`src/rtl/puf_pkg.sv`:
```
// rtl/puf_pkg.sv - shared types, constants and window decode for the PUF measurement controller
// Contents:
//   puf_state_e  controller state encoding
//   WIN_BASE     shortest measurement window in cycles
//   CHAL_W       challenge (oscillator-pair select) width
//   WIN_CNT_W    width of the phase timer, large enough for the 512-cycle window
//   window_len() window_cfg -> window length in cycles
package puf_pkg;

    typedef enum logic [2:0] {
        S_IDLE,
        S_CLEAR,
        S_RUN,
        S_SETTLE,
        S_SAMPLE,
        S_DONE
    } puf_state_e;

    localparam int WIN_BASE  = 64;
    localparam int CHAL_W    = 5;
    localparam int WIN_CNT_W = 10;

    function automatic logic [WIN_CNT_W-1:0] window_len(input logic [1:0] cfg);
        return WIN_CNT_W'(WIN_BASE) << cfg;
    endfunction

endpackage

```
`src/rtl/puf_measure_ctrl_if.sv`:
```
// rtl/puf_measure_ctrl_if.sv - request/response channel between a host and the PUF measurement controller
// Signals:
//   start       host -> ctrl  one-cycle run request
//   seed        host -> ctrl  first challenge of the run
//   window_cfg  host -> ctrl  window length select (64 << window_cfg)
//   resp_ready  host -> ctrl  response accepted
//   busy        ctrl -> host  run in progress
//   resp        ctrl -> host  response byte
//   resp_valid  ctrl -> host  response present
//   tie_flag    ctrl -> host  some challenge had equal counts
//   sat_flag    ctrl -> host  some count reached 8'hFF
// Modports: master = controller side, slave = host side.
interface puf_measure_ctrl_if;
    import puf_pkg::*;

    logic              start;
    logic [CHAL_W-1:0] seed;
    logic [1:0]        window_cfg;
    logic              resp_ready;
    logic              busy;
    logic [7:0]        resp;
    logic              resp_valid;
    logic              tie_flag;
    logic              sat_flag;

    modport master (
        input  start, seed, window_cfg, resp_ready,
        output busy, resp, resp_valid, tie_flag, sat_flag
    );

    modport slave (
        output start, seed, window_cfg, resp_ready,
        input  busy, resp, resp_valid, tie_flag, sat_flag
    );

endinterface

```
`src/rtl/puf_window_timer.sv`:
```
// rtl/puf_window_timer.sv - loadable down-counter timing the CLEAR, RUN and SETTLE phases
// Ports:
//   clk       in   system clock
//   rst_n     in   asynchronous reset, active-high
//   load      in   load load_val and arm the timer
//   load_val  in   phase length minus one
//   done      out  single-cycle pulse in the last cycle of the loaded phase
module puf_window_timer
    import puf_pkg::*;
(
    input  logic                 clk,
    input  logic                 rst_n,
    input  logic                 load,
    input  logic [WIN_CNT_W-1:0] load_val,
    output logic                 done
);

    logic [WIN_CNT_W-1:0] cnt_q;
    logic                 armed_q;

    // Loading N-1 makes the phase last N cycles: done fires while the count
    // sits at zero, then the timer disarms so done never repeats.
    always_ff @(posedge clk or posedge rst_n) begin
        if (rst_n) begin
            cnt_q   <= '0;
            armed_q <= 1'b0;
        end else if (load) begin
            cnt_q   <= load_val;
            armed_q <= 1'b1;
        end else if (armed_q) begin
            if (cnt_q == '0) begin
                armed_q <= 1'b0;
            end else begin
                cnt_q <= cnt_q - 1'b1;
            end
        end
    end

    assign done = armed_q && (cnt_q == '0);

endmodule

```
`src/rtl/puf_measure_ctrl.sv`:
```
// rtl/puf_measure_ctrl.sv - ring-oscillator PUF measurement sequencer producing an NBITS response byte
// Ports:
//   clk        in   system clock
//   rst_n      in   asynchronous reset, active-high
//   bus        if   request/response channel (master modport)
//   count_a/b  in   frozen edge counts of the two oscillator banks
//   osc_en     out  oscillator bank enable
//   cnt_clr    out  edge counter clear
//   mux_sel    out  challenge driven to both bank muxes
module puf_measure_ctrl
    import puf_pkg::*;
#(
    parameter int NBITS      = 8,
    parameter int CLR_CYC    = 2,
    parameter int SETTLE_CYC = 2
) (
    input  logic               clk,
    input  logic               rst_n,
    puf_measure_ctrl_if.master bus,
    input  logic [7:0]         count_a,
    input  logic [7:0]         count_b,
    output logic               osc_en,
    output logic               cnt_clr,
    output logic [CHAL_W-1:0]  mux_sel
);

    puf_state_e           state_q, state_d;
    logic [2:0]           k_q;
    logic [1:0]           win_cfg_q;
    logic [7:0]           resp_q;
    logic                 resp_valid_q;
    logic                 busy_q;
    logic                 tie_q;
    logic                 sat_q;
    logic                 tmr_load;
    logic                 tmr_done;
    logic [WIN_CNT_W-1:0] tmr_val;
    logic                 last_chal;
    logic                 start_acc;
    logic                 cmp_gt;
    logic                 cmp_tie;
    logic                 cmp_sat;

    assign last_chal = (k_q == 3'(NBITS - 1));
    assign start_acc = (state_q == S_IDLE) && bus.start;

    assign cmp_gt  = count_a > count_b;
    assign cmp_tie = count_a == count_b;
    assign cmp_sat = (count_a == 8'hFF) || (count_b == 8'hFF);

    assign bus.busy       = busy_q;
    assign bus.resp       = resp_q;
    assign bus.resp_valid = resp_valid_q;
    assign bus.tie_flag   = tie_q;
    assign bus.sat_flag   = sat_q;

    puf_window_timer u_timer (
        .clk      (clk),
        .rst_n    (rst_n),
        .load     (tmr_load),
        .load_val (tmr_val),
        .done     (tmr_done)
    );

    // Every phase-entering transition reloads the timer with the length of
    // the phase being entered.
    always_comb begin
        state_d  = state_q;
        tmr_load = 1'b0;
        tmr_val  = '0;
        case (state_q)
            S_IDLE: begin
                if (bus.start) begin
                    state_d  = S_CLEAR;
                    tmr_load = 1'b1;
                    tmr_val  = WIN_CNT_W'(CLR_CYC - 1);
                end
            end
            S_CLEAR: begin
                if (tmr_done) begin
                    state_d  = S_RUN;
                    tmr_load = 1'b1;
                    tmr_val  = window_len(win_cfg_q) - 1'b1;
                end
            end
            S_RUN: begin
                if (tmr_done) begin
                    state_d  = S_SETTLE;
                    tmr_load = 1'b1;
                    tmr_val  = WIN_CNT_W'(SETTLE_CYC - 1);
                end
            end
            S_SETTLE: begin
                if (tmr_done) begin
                    state_d = S_SAMPLE;
                end
            end
            S_SAMPLE: begin
                if (last_chal) begin
                    state_d = S_DONE;
                end else begin
                    state_d  = S_CLEAR;
                    tmr_load = 1'b1;
                    tmr_val  = WIN_CNT_W'(CLR_CYC - 1);
                end
            end
            S_DONE: begin
                if (bus.resp_ready) begin
                    state_d = S_IDLE;
                end
            end
            default: state_d = S_IDLE;
        endcase
    end

    // Outputs are registered from the next state so they change on the same
    // edge as the state register. mux_sel itself carries seed + k: it is
    // loaded with seed on start and bumped with k, wrapping at 5 bits.
    always_ff @(posedge clk or posedge rst_n) begin
        if (rst_n) begin
            state_q      <= S_IDLE;
            osc_en       <= 1'b0;
            cnt_clr      <= 1'b1;
            mux_sel      <= '0;
            resp_q       <= '0;
            resp_valid_q <= 1'b0;
            busy_q       <= 1'b0;
            tie_q        <= 1'b0;
            sat_q        <= 1'b0;
            k_q          <= '0;
            win_cfg_q    <= '0;
        end else begin
            state_q      <= state_d;
            osc_en       <= (state_d == S_RUN);
            cnt_clr      <= (state_d == S_CLEAR);
            resp_valid_q <= (state_d == S_DONE);
            busy_q       <= (state_d != S_IDLE);
            if (start_acc) begin
                win_cfg_q <= bus.window_cfg;
                mux_sel   <= bus.seed;
                k_q       <= '0;
                resp_q    <= '0;
                tie_q     <= 1'b0;
                sat_q     <= 1'b0;
            end
            if (state_q == S_SAMPLE) begin
                resp_q[k_q] <= cmp_gt;
                tie_q       <= tie_q | cmp_tie;
                sat_q       <= sat_q | cmp_sat;
                if (!last_chal) begin
                    k_q     <= k_q + 1'b1;
                    mux_sel <= mux_sel + 1'b1;
                end
            end
        end
    end

endmodule

```
`src/flat_wrapper.sv`:
```
// flat-port wrapper written by rule: the top's interface ports become plain ports
module puf_measure_ctrl_flat import puf_pkg::*;
#(
    parameter int NBITS      = 8,
    parameter int CLR_CYC    = 2,
    parameter int SETTLE_CYC = 2
)
  (clk, rst_n, count_a, count_b, osc_en, cnt_clr, mux_sel, bus_start, bus_seed, bus_window_cfg, bus_resp_ready, bus_busy, bus_resp, bus_resp_valid, bus_tie_flag, bus_sat_flag);
  puf_measure_ctrl_if bus_i ();
  input  logic clk;
  input  logic rst_n;
  input  logic [7:0] count_a;
  input  logic [7:0] count_b;
  output logic osc_en;
  output logic cnt_clr;
  output logic [CHAL_W-1:0] mux_sel;
  input wire logic [$bits(bus_i.start)-1:0] bus_start;
  input wire logic [$bits(bus_i.seed)-1:0] bus_seed;
  input wire logic [$bits(bus_i.window_cfg)-1:0] bus_window_cfg;
  input wire logic [$bits(bus_i.resp_ready)-1:0] bus_resp_ready;
  output wire logic [$bits(bus_i.busy)-1:0] bus_busy;
  output wire logic [$bits(bus_i.resp)-1:0] bus_resp;
  output wire logic [$bits(bus_i.resp_valid)-1:0] bus_resp_valid;
  output wire logic [$bits(bus_i.tie_flag)-1:0] bus_tie_flag;
  output wire logic [$bits(bus_i.sat_flag)-1:0] bus_sat_flag;
  assign bus_i.start = bus_start;
  assign bus_i.seed = bus_seed;
  assign bus_i.window_cfg = bus_window_cfg;
  assign bus_i.resp_ready = bus_resp_ready;
  assign bus_busy = bus_i.busy;
  assign bus_resp = bus_i.resp;
  assign bus_resp_valid = bus_i.resp_valid;
  assign bus_tie_flag = bus_i.tie_flag;
  assign bus_sat_flag = bus_i.sat_flag;
  puf_measure_ctrl #(.NBITS(NBITS), .CLR_CYC(CLR_CYC), .SETTLE_CYC(SETTLE_CYC)) u_core (.clk(clk), .rst_n(rst_n), .bus(bus_i), .count_a(count_a), .count_b(count_b), .osc_en(osc_en), .cnt_clr(cnt_clr), .mux_sel(mux_sel));
endmodule
```
`config.mk`:
```
export PLATFORM = asap7
export DESIGN_NAME = puf_measure_ctrl_flat
export DESIGN_NICKNAME = d
export VERILOG_FILES = /design/src/rtl/puf_pkg.sv /design/src/rtl/puf_measure_ctrl_if.sv /design/src/rtl/puf_window_timer.sv /design/src/rtl/puf_measure_ctrl.sv /design/src/flat_wrapper.sv
export SDC_FILE = /design/constraint.sdc
export NUM_CORES = 1
export LEC_CHECK = 0
export BUFFER_PORTS_ARGS = -buffer_cell BUFx2_ASAP7_75t_R
export CAP_MARGIN = 20
export CELL_PAD_IN_SITES_DETAIL_PLACEMENT = 0
export CELL_PAD_IN_SITES_GLOBAL_PLACEMENT = 1
export CORE_MARGIN = 1
export CORE_UTILIZATION = 41
export CORNER = BC
export DETAILED_ROUTE_END_ITERATION = 6
export PLACE_DENSITY = 0.86
export SYNTH_ARGS = -nofsm -noshare
export SYNTH_HDL_FRONTEND = slang
export SYNTH_SLANG_ARGS = --single-unit
```
`constraint.sdc`:
```
# times in ps, capacitances in fF
create_clock -name clk -period 200 [get_ports clk]
set_input_delay 40 -clock clk [delete_from_list [all_inputs] [get_ports clk]]
set_output_delay 40 -clock clk [all_outputs]
set_load 5 [all_outputs]
```
Yosys cells after proc, flatten, opt, wreduce, memory -nomap -nowiden
Cells that the tools add are included.
- logic and storage cells: 83
- output and inout bits: 19
- register bits: 38
- add/sub/neg operators: 4
- bitwise operators: 2
- magnitude comparators: 3
- multiplexer cells: 36
- shift operators: 1
- eq/ne operators: 13
- reduce and logical (&&, ||, !) cells: 11
- operator list (operator ; number):
    $mux W10 ; 4
    $pmux W10 S4 ; 1
    $mux W3 ; 9
    $sub A10 B1 Y10 const B ; 2
    $pmux W3 S6 ; 1
    $eq A8 B8 Y1 const B ; 2
    $mux W8 ; 2
    $mux W5 ; 3
    $mux W1 ; 13
    $eq A3 B3 Y1 const B ; 4
    $logic_not A10 Y1 ; 1
    $shl A7 B2 Y10 const A ; 1
    $eq A3 B2 Y1 const B ; 3
    $bwmux W8 ; 1
    $eq A8 B8 Y1 ; 1
    $gt A8 B8 Y1 ; 1
    $eq A3 B1 Y1 const B ; 2
    $add A5 B1 Y5 const B ; 1
    $lt A3 B4 Y1 const B ; 1
    $reduce_bool A2 Y1 ; 2
    $add A3 B1 Y3 const B ; 1
    $demux W1 S3 ; 1
    $ge A3 B1 Y1 const B ; 1
    $logic_and A1 B1 Y1 ; 3
    8 further kinds ; 9

Logic depth before layout (Yosys ltp)
Gate-level depths: netlist of the first run.
- depth in word-level cells: 6
- gate-level depth with buffers: 7
- depth with buffers taken out: 5

By module
Synthesis of the first run repeated with hierarchy kept, for this count alone.
- cells, all modules: 264
- area, all modules: 35.823 um^2
- by module, submodules not included (module ; instances ; area an instance (um^2) ; cells each ; seq. area each (um^2)):
    puf_measure_ctrl ; 1 ; 25.559 ; 196 ; 10.235
    puf_window_timer ; 1 ; 10.264 ; 68 ; 4.170

Least setup slack after synthesis of the first run
No wires, ideal clock.
- kind: flip-flop to flip-flop
- from: register u_core.k_q[2]
- to: register u_core.u_timer.cnt_q[8]
- period minus slack after synthesis: 200.6 ps
- required time: 185.3 ps
- library setup time: 14.7 ps
- stages on the path, launching flop included: 7
- buffers on the path: 1
- setup slack: -0.6 ps
- arrival: 186.0 ps
- path through: DFFASRHQNx1 OR3x2 AO31x2 AOI21x1 BUFx6f OA21x2 OA22x2
- longest elaborated chain between the ends: 5
- ends and longest elaborated chain (what ; line ; RTL):
    from (decl) ; puf_measure_ctrl.sv:28 ; logic [2:0] k_q;
    from (signal assigned) ; puf_measure_ctrl.sv:151 ; k_q <= k_q + 1'b1;
    $eq A3 B3 Y1 * ; puf_measure_ctrl.sv:44 ; assign last_chal = (k_q == 3'(NBITS - 1));
    $mux W1 * ; puf_measure_ctrl.sv:99 ; if (last_chal) begin
    $pmux W1 S3 * ; puf_measure_ctrl.sv:71 ; case (state_q)
    $ne A2 B1 Y1 (no source line) / $reduce_bool A2 Y1 (equally long branches) ; n/a ;
    $reduce_and A2 Y1 (no source line) ; n/a ;
    to (signal assigned) ; puf_window_timer.sv:28 ; cnt_q <= load_val;
    to (signal assigned) ; puf_window_timer.sv:34 ; cnt_q <= cnt_q - 1'b1;
    to (decl) ; puf_window_timer.sv:18 ; logic [WIN_CNT_W-1:0] cnt_q;
Mark *: on every way between the ends. The rest lies on a longest branch, timed or not.
A chain may end at the register's enable or synchronous reset.

Worst setup path after layout of the first run
- from: register u_core.state_q[2]
- to: register u_core.u_timer.cnt_q[2]
- longest elaborated chain between the ends: 5
- ends and longest elaborated chain (what ; line ; RTL):
    from (decl) ; puf_measure_ctrl.sv:27 ; puf_state_e state_q, state_d;
    from (signal assigned) ; puf_measure_ctrl.sv:133 ; state_q <= state_d;
    $eq A3 B1 Y1 / $eq A3 B2 Y1 (equally long branches) ; puf_measure_ctrl.sv:71 ;
    $reduce_or A2 Y1 (no source line) ; n/a ;
    $pmux W1 S3 ; puf_measure_ctrl.sv:71 ;
    $ne A2 B1 Y1 (no source line) / $reduce_bool A2 Y1 (equally long branches) ; n/a ;
    $reduce_and A2 Y1 (no source line) ; n/a ;
Parallel ways exist; a longest one is shown, timed or not.

==> flow_metrics.py, run 1 <==
metrics = {
    "sta": {
        "slew_headroom": 0.7817,
        "worst_slack_ps": 3.288,
        "post-route-period-util": 0.9836,
        "fin_crit_ps": 196.7,
        "finalMaxSlewViolations": 0,
        "finalHoldViolations": 0,
        "holdWs_ps": 9.316,
        "worstMarginPinSlew_ps": 69.85,
        "fmax_mhz": 5084,
        "setup_viol": 0,
        "finalClockSkew_ps": 4.296,
        "grt_setup_unrepaired": "true",
    },
    "grt": {
        "grt-ovfl-total": 0,
        "grt_max_degree": 18,
        "grt_pass1_wl_um": 1173,
        "first_global_vias": 2628,
        "track_usage": 0.06952,
    },
    "cts": {
        "cts_max_level": 2,
        "cts_tree": "built",
        "cts_max_path_buffers": 2,
        "cts_root_buf": "BUFx2",
        "clk_latency_ps": 40,
        "path_clk_slew_ps": 28,
        "cts_made_buffers": 5,
        "cts.sinks": 38,
    },
    "placement": {
        "dpl.hpwl_um": 563.2,
        "io_buffers": 45,
        "dp_slack_ps": 3.581,
        "place_congestion": 0.5752,
    },
    "critical_path": {
        "arrival_ps": 222,
        "crit_top_cell": "BUFx6f",
        "cp_num_buf_inv": 3,
        "worstSetupPathType": "flip-flop to flip-flop",
        "startpoint_type": "flip-flop",
        "cp_top_family": "compound AO/OA/AOI/OAI gates",
        "path_cells": "BUFx6f -> AND4x2 -> AO31x2 -> AOI21x1 -> BUFx3 -> BUFx6f -> AO21x1 -> AOI22x1",
        "critPathCaptureType": "flip-flop",
        "worstPathRequired_ps": 226,
        "max_stage_delay_ps": 46,
        "crit_fanout": 8,
        "slowest_stage": "DFFASRHQNx1",
    },
    "synthesis": {
        "ys_seq_area_frac": 0.3981,
        "netlist.area_leader.share": 0.3981,
        "synth_area_leaders": "DFFASRHQNx1 (40%), INVx1 (5.8%), AO32x1 (5.5%), AO21x1 (3.9%), XNOR2x2 (3.5%)",
        "syn-cell-area_sq_um": 36.19,
        "synth_ff_type": "DFFASRHQNx1",
        "yosysUniqueCellTypes": 39,
        "ys_ff_latch": 38,
        "yosys_warnings": 1,
        "yosysMostFrequentCell": "INVx1",
        "ys_async_sr_fraction": 1.000,
        "yosysTopAreaCell": "DFFASRHQNx1",
        "avgSynthCellArea_sq_um": 0.1350,
        "synth_cells": 268,
        "synthTopCellsByCount": "INVx1 (48), DFFASRHQNx1 (38), AO32x1 (17)",
    },
    "floorplanning": {
        "die_h_um": 11.39,
        "row_count": 34,
        "initial_core_util": 0.4220,
        "ios": 46,
        "die_area_sq_um": 129.8,
        "die_w_um": 11.39,
        "core_area_sq_um": 85.76,
    },
    "pwr": {
        "power_density_mw_per_mm2": 9771,
        "p_leak_nw": 28.08,
        "irDropWorstVdd_v": 0.002866,
    },
    "detailed_routing": {
        "drc_errors": 0,
        "drt_iter0_drc": 64,
        "dr_total_vias": 2847,
        "wire_per_inst_um": 1.550,
        "drt-vias-per-instance": 6.341,
        "ant_nets": 0,
        "wl_um": 696,
        "drt_pass1_iterations": 3,
    },
    "hold_path": {
        "hold_path_class": "input port to async pin",
    },
    "layout": {
        "final_layout_size_suffix_gt1_frac": 0.3806,
        "diodes": 0,
        "seq_area_sq_um": 14.41,
        "final_nets": 407,
        "fillers": 496,
        "area_growth_syn_to_layout_pct": 26.99,
        "multi_input_area_sq_um": 18.66,
    },
    "job": {
        "cap_violations": 0,
    },
    "status": {
        "status": "finished clean",
    },
}
[placed cells by master (no fill, tap or decap), types with 9 or more instances in the layout]
master,Yosys,final
AND2x2,10,10
AO32x1,17,17
DFFASRHQNx1,38,38
BUFx3,1,28
AO21x1,16,15
OA21x2,12,12
INVx1,48,48
AND3x1,13,13
OR3x1,9,9
TIEHIx1,1,38
NOR2x1,10,10
NAND2x1,12,12
BUFx2,3,50
[per-layer routing]
| layer | global-route usage | up-vias | wire length (um) |
|---|---|---|---|
| M1 | - | 1134 | - |
| M2 | 0.1602 | 1532 | 271 |
| M3 | 0.1329 | 158 | 327 |
| M4 | 0.02395 | 23 | 70 |
| M5 | 0.02384 | 0 | 26 |
| M6 | 0 | 0 | 0 |
| M7 | 0 | - | 0 |
[final timing paths]
kind	from	endpoint	slack [ps]	depth (start not counted)
min in group clk	bus_seed[3]	u_core.mux_sel[3]	10	3
max reg2reg	u_core.state_q[2]	u_core.u_timer.cnt_q[2]	3	8
max in group asynchronous	rst_n	u_core.cnt_clr	131	3
min	rst_n	u_core.win_cfg_q[1]	9	2
min reg2reg	u_core.mux_sel[3]	u_core.mux_sel[3]	44	1
max	u_core.state_q[2]	u_core.u_timer.cnt_q[2]	3	8
[state kept, by name (all words and copies together), names as in the netlist, 2 cells and up]
register / flops
u_core.u_timer.cnt_q: 10
u_core.bus.resp: 8
u_core.mux_sel: 5
u_core.k_q: 3
u_core.state_q: 3
u_core.win_cfg_q: 2
[metrics by stage]
step	total power, mW	area [sq um]	TNS, ps	instances	util
after floorplan	0.2625	37.81	0	305	-
after global placement	0.2940	44.92	0	440	0.5238
after detailed placement	0.2947	44.92	0	440	0.5238
after CTS	0.4506	45.66	0	448	0.5325
after global routing	0.4622	45.96	-1.970	449	0.5359
final	0.4490	45.96	0	449	0.5359
[repair_timing]
action | CTS | global route
resized for setup | 2 | 4
pin swaps | 1 | 5
setup endpoints to repair | 1 | 8
setup buffers | 0 | 1
hold buffers | 0 | 0
[final cells by class]
class,instances,share of cell area
well taps,68,0.04315
inverters,48,0.04569
repair buffers,78,0.1405
flip-flops and latches,38,0.3135
multi-input cells,171,0.4061
tie cells,38,0.03617
clock inverters,2,0.003173
clock buffers,6,0.01174
[power breakdown]
group	internal (mW)	switching (mW)
Sequential	0.198	0.00223
Combinational	0.0375	0.0508
Clock	0.0619	0.0989
[logic make-up after synthesis]
| logic type | synth area share |
|---|---|
| simple gates | 0.2200 |
| flops | 0.3981 |
| compound gates | 0.2474 |
| other cells | 0.001209 |
| xor+xnor | 0.04432 |
| buf+inv | 0.08904 |
Power figures use the tool's default switching activity.
==> inputs of run 2 (changes only) <==
--- a/config.mk
+++ b/config.mk
@@ -10,10 +10,10 @@
 export CELL_PAD_IN_SITES_DETAIL_PLACEMENT = 0
 export CELL_PAD_IN_SITES_GLOBAL_PLACEMENT = 1
 export CORE_MARGIN = 1
-export CORE_UTILIZATION = 41
+export CORE_UTILIZATION = 45
 export CORNER = BC
 export DETAILED_ROUTE_END_ITERATION = 6
-export PLACE_DENSITY = 0.86
+export PLACE_DENSITY = 0.89
 export SYNTH_ARGS = -nofsm -noshare
 export SYNTH_HDL_FRONTEND = slang
 export SYNTH_SLANG_ARGS = --single-unit
==> constraint.sdc (replaced) <==
# times in ps, capacitances in fF
create_clock -name clk -period 190 [get_ports clk]
set_input_delay 38 -clock clk [delete_from_list [all_inputs] [get_ports clk]]
set_output_delay 38 -clock clk [all_outputs]
set_load 5 [all_outputs]
==> flow_metrics.py, run 2 (synthesized netlist as in run 1, its figures left out) <==
metrics = {
    "pwr": {
        "pwr-share-comb": 0.201,
        "power_density_mw_per_mm2": 9664,
        "p_leak_nw": 31.05,
        "switching_share": 0.3657,
        "p_int_mw": 0.2937,
        "irDropWorstVdd_v": 0.003024,
        "clockPowerShare": 0.344,
        "p_seq_frac": 0.454,
        "p_switching_mw": 0.1694,
        "total_power_mw": 0.4632,
    },
    "sta": {
        "grt_setup_unrepaired": "true",
        "slew_headroom": 0.7206,
        "worst_slack_ps": -3.227,
        "finalHoldViolations": 0,
        "holdWs_ps": 8.884,
        "finalMaxSlewViolations": 0,
        "fmax_mhz": 5175,
        "post-route-period-util": 1.017,
        "finalClockSkew_ps": 3.723,
        "setup_viol": 2,
        "worstMarginPinSlew_ps": 89.40,
        "fin_crit_ps": 193.2,
    },
    "cts": {
        "cts_root_buf": "BUFx2",
        "hold_buffers": 0,
        "cts.sinks": 38,
        "cts_made_buffers": 5,
        "clk_latency_ps": 41,
        "path_clk_slew_ps": 30,
        "cts_max_path_buffers": 2,
        "cts_tree": "built",
        "cts_max_level": 2,
    },
    "grt": {
        "grt-ovfl-total": 0,
        "grt_pass1_wl_um": 1187,
        "first_global_vias": 2781,
        "track_usage": 0.07324,
        "grt_max_degree": 24,
    },
    "detailed_routing": {
        "ant_nets": 0,
        "dr_total_vias": 2932,
        "wire_per_inst_um": 1.560,
        "drt-vias-per-instance": 6.360,
        "drt_pass1_iterations": 4,
        "drt_iter0_drc": 44,
        "drc_errors": 0,
        "wl_um": 719,
    },
    "status": {
        "status": "complete, but fails checks",
        "violations": "setup timing",
    },
    "critical_path": {
        "reg2reg_to": "u_core.u_timer.cnt_q[8]",
        "crit_fanout": 7,
        "endpoint": "u_core.u_timer.cnt_q[8]",
        "ff2ff_setup_slack_ps": -3,
        "arrival_ps": 224,
        "r2r_cells": 8,
        "critPathLaunch": "u_core.state_q[1]",
        "worstSetupPathType": "flip-flop to flip-flop",
        "startpoint_type": "flip-flop",
        "r2r_start": "u_core.state_q[1]",
        "critPathCaptureType": "flip-flop",
        "worstPathRequired_ps": 220,
    },
    "layout": {
        "fin_cells": 461,
        "largest_register_ffs": 10,
        "fin_area_sq_um": 47.92,
        "most-common-layout-cells": "BUFx2 (50), INVx1 (46), BUFx3 (41), DFFASRHQNx1 (38), TIEHIx1 (38)",
        "diodes": 0,
        "final_nets": 423,
        "final_layout_size_suffix_gt1_frac": 0.4257,
        "layout_commonest_cell": "BUFx2",
        "top_register": "u_core.u_timer.cnt_q",
        "area_growth_syn_to_layout_pct": 32.43,
    },
    "placement": {
        "dpl.cell_count": 443,
        "place_congestion": 0.5512,
        "postPlaceCellArea_sq_um": 45.55,
        "dp_slack_ps": -15.00,
        "dpl.hpwl_um": 557.1,
        "io_buffers": 45,
    },
    "floorplanning": {
        "ios": 46,
        "die_h_um": 10.97,
        "die_w_um": 10.97,
        "core_area_sq_um": 76.98,
        "row_count": 32,
        "initial_core_util": 0.4701,
        "die_area_sq_um": 120.3,
    },
    "hold_path": {
        "hold_path_class": "input port to flip-flop",
    },
    "job": {
        "cap_violations": 0,
    },
}
[run 2: changes by cell type in the layout (fill, tap and decap cells not counted), sizes merged]
cell / delta
INV: +1
BUF: +15
[run 2: how the worst min path moves through the flow]
stage / cells after the start / slack [ps] / startpoint / to
after floorplan: 1 / 40 / u_core.mux_sel[3] / u_core.mux_sel[3]
after global placement: 1 / 42 / u_core.mux_sel[3] / u_core.mux_sel[3]
after detailed placement: 1 / 42 / u_core.mux_sel[3] / u_core.mux_sel[3]
after CTS: 3 / 8 / bus_seed[3] / u_core.mux_sel[3]
after global routing: 2 / 6 / bus_window_cfg[0] / u_core.win_cfg_q[0]
final: 3 / 9 / bus_seed[3] / u_core.mux_sel[3]
[run 2: layout make-up]
cell class                 instances  area [sq um]
timing repair buffer              94         8.034
clock inverter                     3        0.2479
inverter                          48         2.129
multi-input combinational        171         19.22
clock buffer                       5        0.3645
sequential                        38         14.41
tie                               38         1.662
fill                             429         29.06
tap                               64         1.866
[run 2: routing by layer]
layer / global-route usage / wire [um] / vias to the layer above
M7: 0 / 0 / -
M6: 0 / 0 / 0
M5: 0.02139 / 18 / 0
M4: 0.02659 / 75 / 18
M3: 0.1375 / 330 / 162
M2: 0.1730 / 295 / 1586
M1: - / - / 1166
[run 2: power by group through the flow]
stage               clock, mW  combinational [mW]  sequential, mW
detailed placement          0              0.0932           0.217
floorplan                   0              0.0592           0.217
CTS                     0.162              0.0933           0.210
finish                  0.160              0.0933           0.210
global route            0.171              0.0979           0.211
global placement            0              0.0925           0.217
[run 2: through the flow]
stage	setup TNS (ps)	util
floorplan	-33.56	-
finish	-3.915	0.6225
detailed placement	-109.0	0.5917
global route	-38.81	0.6225
CTS	-3.146	0.6095
global placement	-81.52	0.5917
[run 2: critical path, cell delays in order (launching register included)]
cell and delay, ps:
DFFASRHQNx1 52, BUFx3 20, AND2x4 14, AO31x2 16, AOI21x1 17, BUFx6f 19, BUFx6f 13, OA21x2 15
OA22x2 16
[run 2: timing repair]
action | 4_1_cts | 5_1_grt
gates resized for setup | 7 | 9
setup buffers | 4 | 7
gates cloned | 0 | 0
pin swaps | 8 | 20
endpoints found under the setup margin | 10 | 15
==> inputs of run 3 (changes only) <==
--- a/config.mk
+++ b/config.mk
@@ -5,6 +5,7 @@
 export SDC_FILE = /design/constraint.sdc
 export NUM_CORES = 1
 export LEC_CHECK = 0
+export ABC_AREA = 1
 export BUFFER_PORTS_ARGS = -buffer_cell BUFx2_ASAP7_75t_R
 export CAP_MARGIN = 20
 export CELL_PAD_IN_SITES_DETAIL_PLACEMENT = 0
==> flow_metrics.py, run 3 <==
metrics = {
    "pwr": {
        "pwr-share-comb": 0.143,
        "p_int_mw": 0.2915,
        "p_leak_nw": 31.91,
        "clockPowerShare": 0.379,
        "power_density_mw_per_mm2": 8841,
        "total_power_mw": 0.4269,
        "irDropWorstVdd_v": 0.003553,
        "p_switching_mw": 0.1354,
        "p_seq_frac": 0.477,
        "switching_share": 0.3171,
    },
    "sta": {
        "post-route-period-util": 1.003,
        "worstMarginPinSlew_ps": 81.42,
        "setup_viol": 2,
        "finalHoldViolations": 0,
        "finalMaxSlewViolations": 0,
        "slew_headroom": 0.7456,
        "grt_setup_unrepaired": "true",
        "finalClockSkew_ps": 3.842,
        "fmax_mhz": 5249,
        "fin_crit_ps": 190.5,
        "worst_slack_ps": -0.5256,
    },
    "hold_path": {
        "hold_path_class": "input port to flip-flop",
        "hold_end": "u_core.win_cfg_q[0]",
        "hold_start": "bus_window_cfg[0]",
        "worstHoldPathCells": 2,
    },
    "detailed_routing": {
        "wl_um": 657,
        "drt_iter0_drc": 49,
        "drt_pass1_iterations": 3,
        "wire_per_inst_um": 1.380,
        "ant_nets": 0,
        "drt-vias-per-instance": 5.660,
        "dr_total_vias": 2694,
        "drc_errors": 0,
    },
    "synthesis": {
        "yosys_warnings": 1,
        "synth_cells": 287,
        "netlist.area_leader.share": 0.3838,
        "synth_area_leaders": "DFFASRHQNx1 (38%), INVx1 (7.2%), AOI21x1 (6.5%), NOR2x1 (5.6%), NAND2x1 (4.4%)",
        "yosysUniqueCellTypes": 35,
        "ys_ff_latch": 38,
        "ys_seq_area_frac": 0.3838,
        "ys_async_sr_fraction": 1.000,
        "avgSynthCellArea_sq_um": 0.1308,
        "yosysMostFrequentCell": "INVx1",
        "synthTopCellsByCount": "INVx1 (62), DFFASRHQNx1 (38), NOR2x1 (24)",
        "synth_ff_type": "DFFASRHQNx1",
        "yosysTopAreaCell": "DFFASRHQNx1",
        "syn-cell-area_sq_um": 37.53,
    },
    "critical_path": {
        "ff2ff_setup_slack_ps": -0.5,
        "critPathCaptureType": "flip-flop",
        "crit_top_cell": "AOI21x1",
        "r2r_cells": 9,
        "r2r_start": "u_core.state_q[1]",
        "cp_top_family": "flip-flops",
        "cp_num_buf_inv": 2,
        "worstSetupPathType": "flip-flop to flip-flop",
        "slowest_stage": "DFFASRHQNx1",
        "crit_fanout": 11,
        "startpoint_type": "flip-flop",
        "max_stage_delay_ps": 54,
        "path_cells": "AND2x4 -> NAND2x2 -> NOR2x2 -> INVx3 -> NAND2x2 -> AOI21x1 -> BUFx6f -> AOI21x1 -> AOI21x1",
        "reg2reg_to": "u_core.u_timer.cnt_q[7]",
        "worstPathRequired_ps": 217,
        "arrival_ps": 217,
    },
    "floorplanning": {
        "die_h_um": 11.13,
        "initial_core_util": 0.4643,
        "ios": 46,
        "row_count": 33,
        "die_area_sq_um": 123.9,
        "core_area_sq_um": 80.83,
        "die_w_um": 11.13,
    },
    "job": {
        "cap_violations": 0,
    },
    "cts": {
        "cts_max_path_buffers": 2,
        "cts.sinks": 38,
        "cts_root_buf": "BUFx2",
        "cts_tree": "built",
        "cts_made_buffers": 5,
        "path_clk_slew_ps": 26,
        "hold_buffers": 0,
        "cts_max_level": 2,
        "clk_latency_ps": 39,
    },
    "grt": {
        "grt_max_degree": 23,
        "grt-ovfl-total": 0,
        "first_global_vias": 2751,
        "grt_pass1_wl_um": 1148,
        "track_usage": 0.07015,
    },
    "layout": {
        "final_layout_size_suffix_gt1_frac": 0.3610,
        "fillers": 467,
        "fin_cells": 476,
        "post-route-util": 0.5974,
        "diodes": 0,
        "most-common-layout-cells": "INVx1 (61), BUFx2 (50), DFFASRHQNx1 (38), TIEHIx1 (38), BUFx3 (31)",
        "top_register": "u_core.u_timer.cnt_q",
        "layout_commonest_cell": "INVx1",
        "largest_register_ffs": 10,
        "area_growth_syn_to_layout_pct": 28.67,
        "final_nets": 437,
    },
    "placement": {
        "io_buffers": 45,
        "dpl.cell_count": 464,
        "place_congestion": 0.5308,
        "dpl.hpwl_um": 536.3,
        "dp_slack_ps": -0.5338,
    },
    "status": {
        "status": "complete, but fails checks",
        "violations": "setup timing",
    },
}
## run 3: logic make-up after synthesis
group                      count (synthesis)  share of synthesized area
and+or+nand+nor                          103                     0.2852
buffers and inverters                     70                    0.09402
AOI/OAI and AO/OA                         62                     0.1826
DFF                                       38                     0.3838
xor gates and xnor gates                  10                    0.04274
adders and majority gates                  3                    0.01049
other                                      1                   0.001166
## run 3: cell type report
| cell class | instances | area (sq um) | share of cell area |
|---|---|---|---|
| multi-input cells | 178 | 19.73 | 0.4085 |
| flip-flops and latches | 38 | 14.41 | 0.2983 |
| repair buffers | 83 | 6.984 | 0.1446 |
| inverters | 66 | 2.974 | 0.06159 |
| well taps | 66 | 1.925 | 0.03986 |
| tie cells | 38 | 1.662 | 0.03442 |
| clock buffers | 6 | 0.5395 | 0.01117 |
| clock inverters | 1 | 0.07290 | 0.001510 |
## run 3: metal layers
layer / vias to the layer above / GRT usage / wire length (um)
M7: - / 0 / 0
M5: 0 / 0.02137 / 26
M1: 1112 / - / -
M4: 33 / 0.02580 / 44
M3: 96 / 0.1508 / 349
M2: 1453 / 0.1422 / 236
M6: 0 / 0 / 0
## run 3: worst max path at each step
stage	slack, ps	from	cells after the start	endpoint
2_1_floorplan	-18	u_core.k_q[0]	10	u_core.u_timer.cnt_q[4]
3_3_place_gp	0.9	u_core.state_q[1]	9	u_core.osc_en
3_5_place_dp	-0.5	u_core.state_q[1]	9	u_core.osc_en
4_1_cts	0.4	u_core.state_q[1]	10	u_core.u_timer.cnt_q[8]
5_1_grt	-7	u_core.state_q[1]	9	u_core.u_timer.cnt_q[7]
6_report	-0.5	u_core.state_q[1]	9	u_core.u_timer.cnt_q[7]
## run 3: power groups by stage
stage / Clock, mW / Sequential, mW / Combinational, mW
3_5_place_dp: 0 / 0.211 / 0.0612
3_3_place_gp: 0 / 0.211 / 0.0607
5_1_grt: 0.172 / 0.204 / 0.0647
6_report: 0.162 / 0.204 / 0.0613
4_1_cts: 0.164 / 0.204 / 0.0613
2_1_floorplan: 0 / 0.211 / 0.0385
## run 3: repair_timing
item                       in CTS  in global routing
setup endpoints to repair       9                 14
setup buffers                   2                  3
pin swaps                       1                  4
resized for setup               2                  3
## run 3: metrics by stage
step	TNS [ps]	instance area (sq um)	hold slack, ps
after floorplan	-196.3	39.15	40.92
after global placement	0	47.02	47.22
after detailed placement	-0.6395	47.02	47.16
after CTS	0	47.88	8.212
after global routing	-50.42	48.29	6.920
final	-0.6894	48.29	9.035
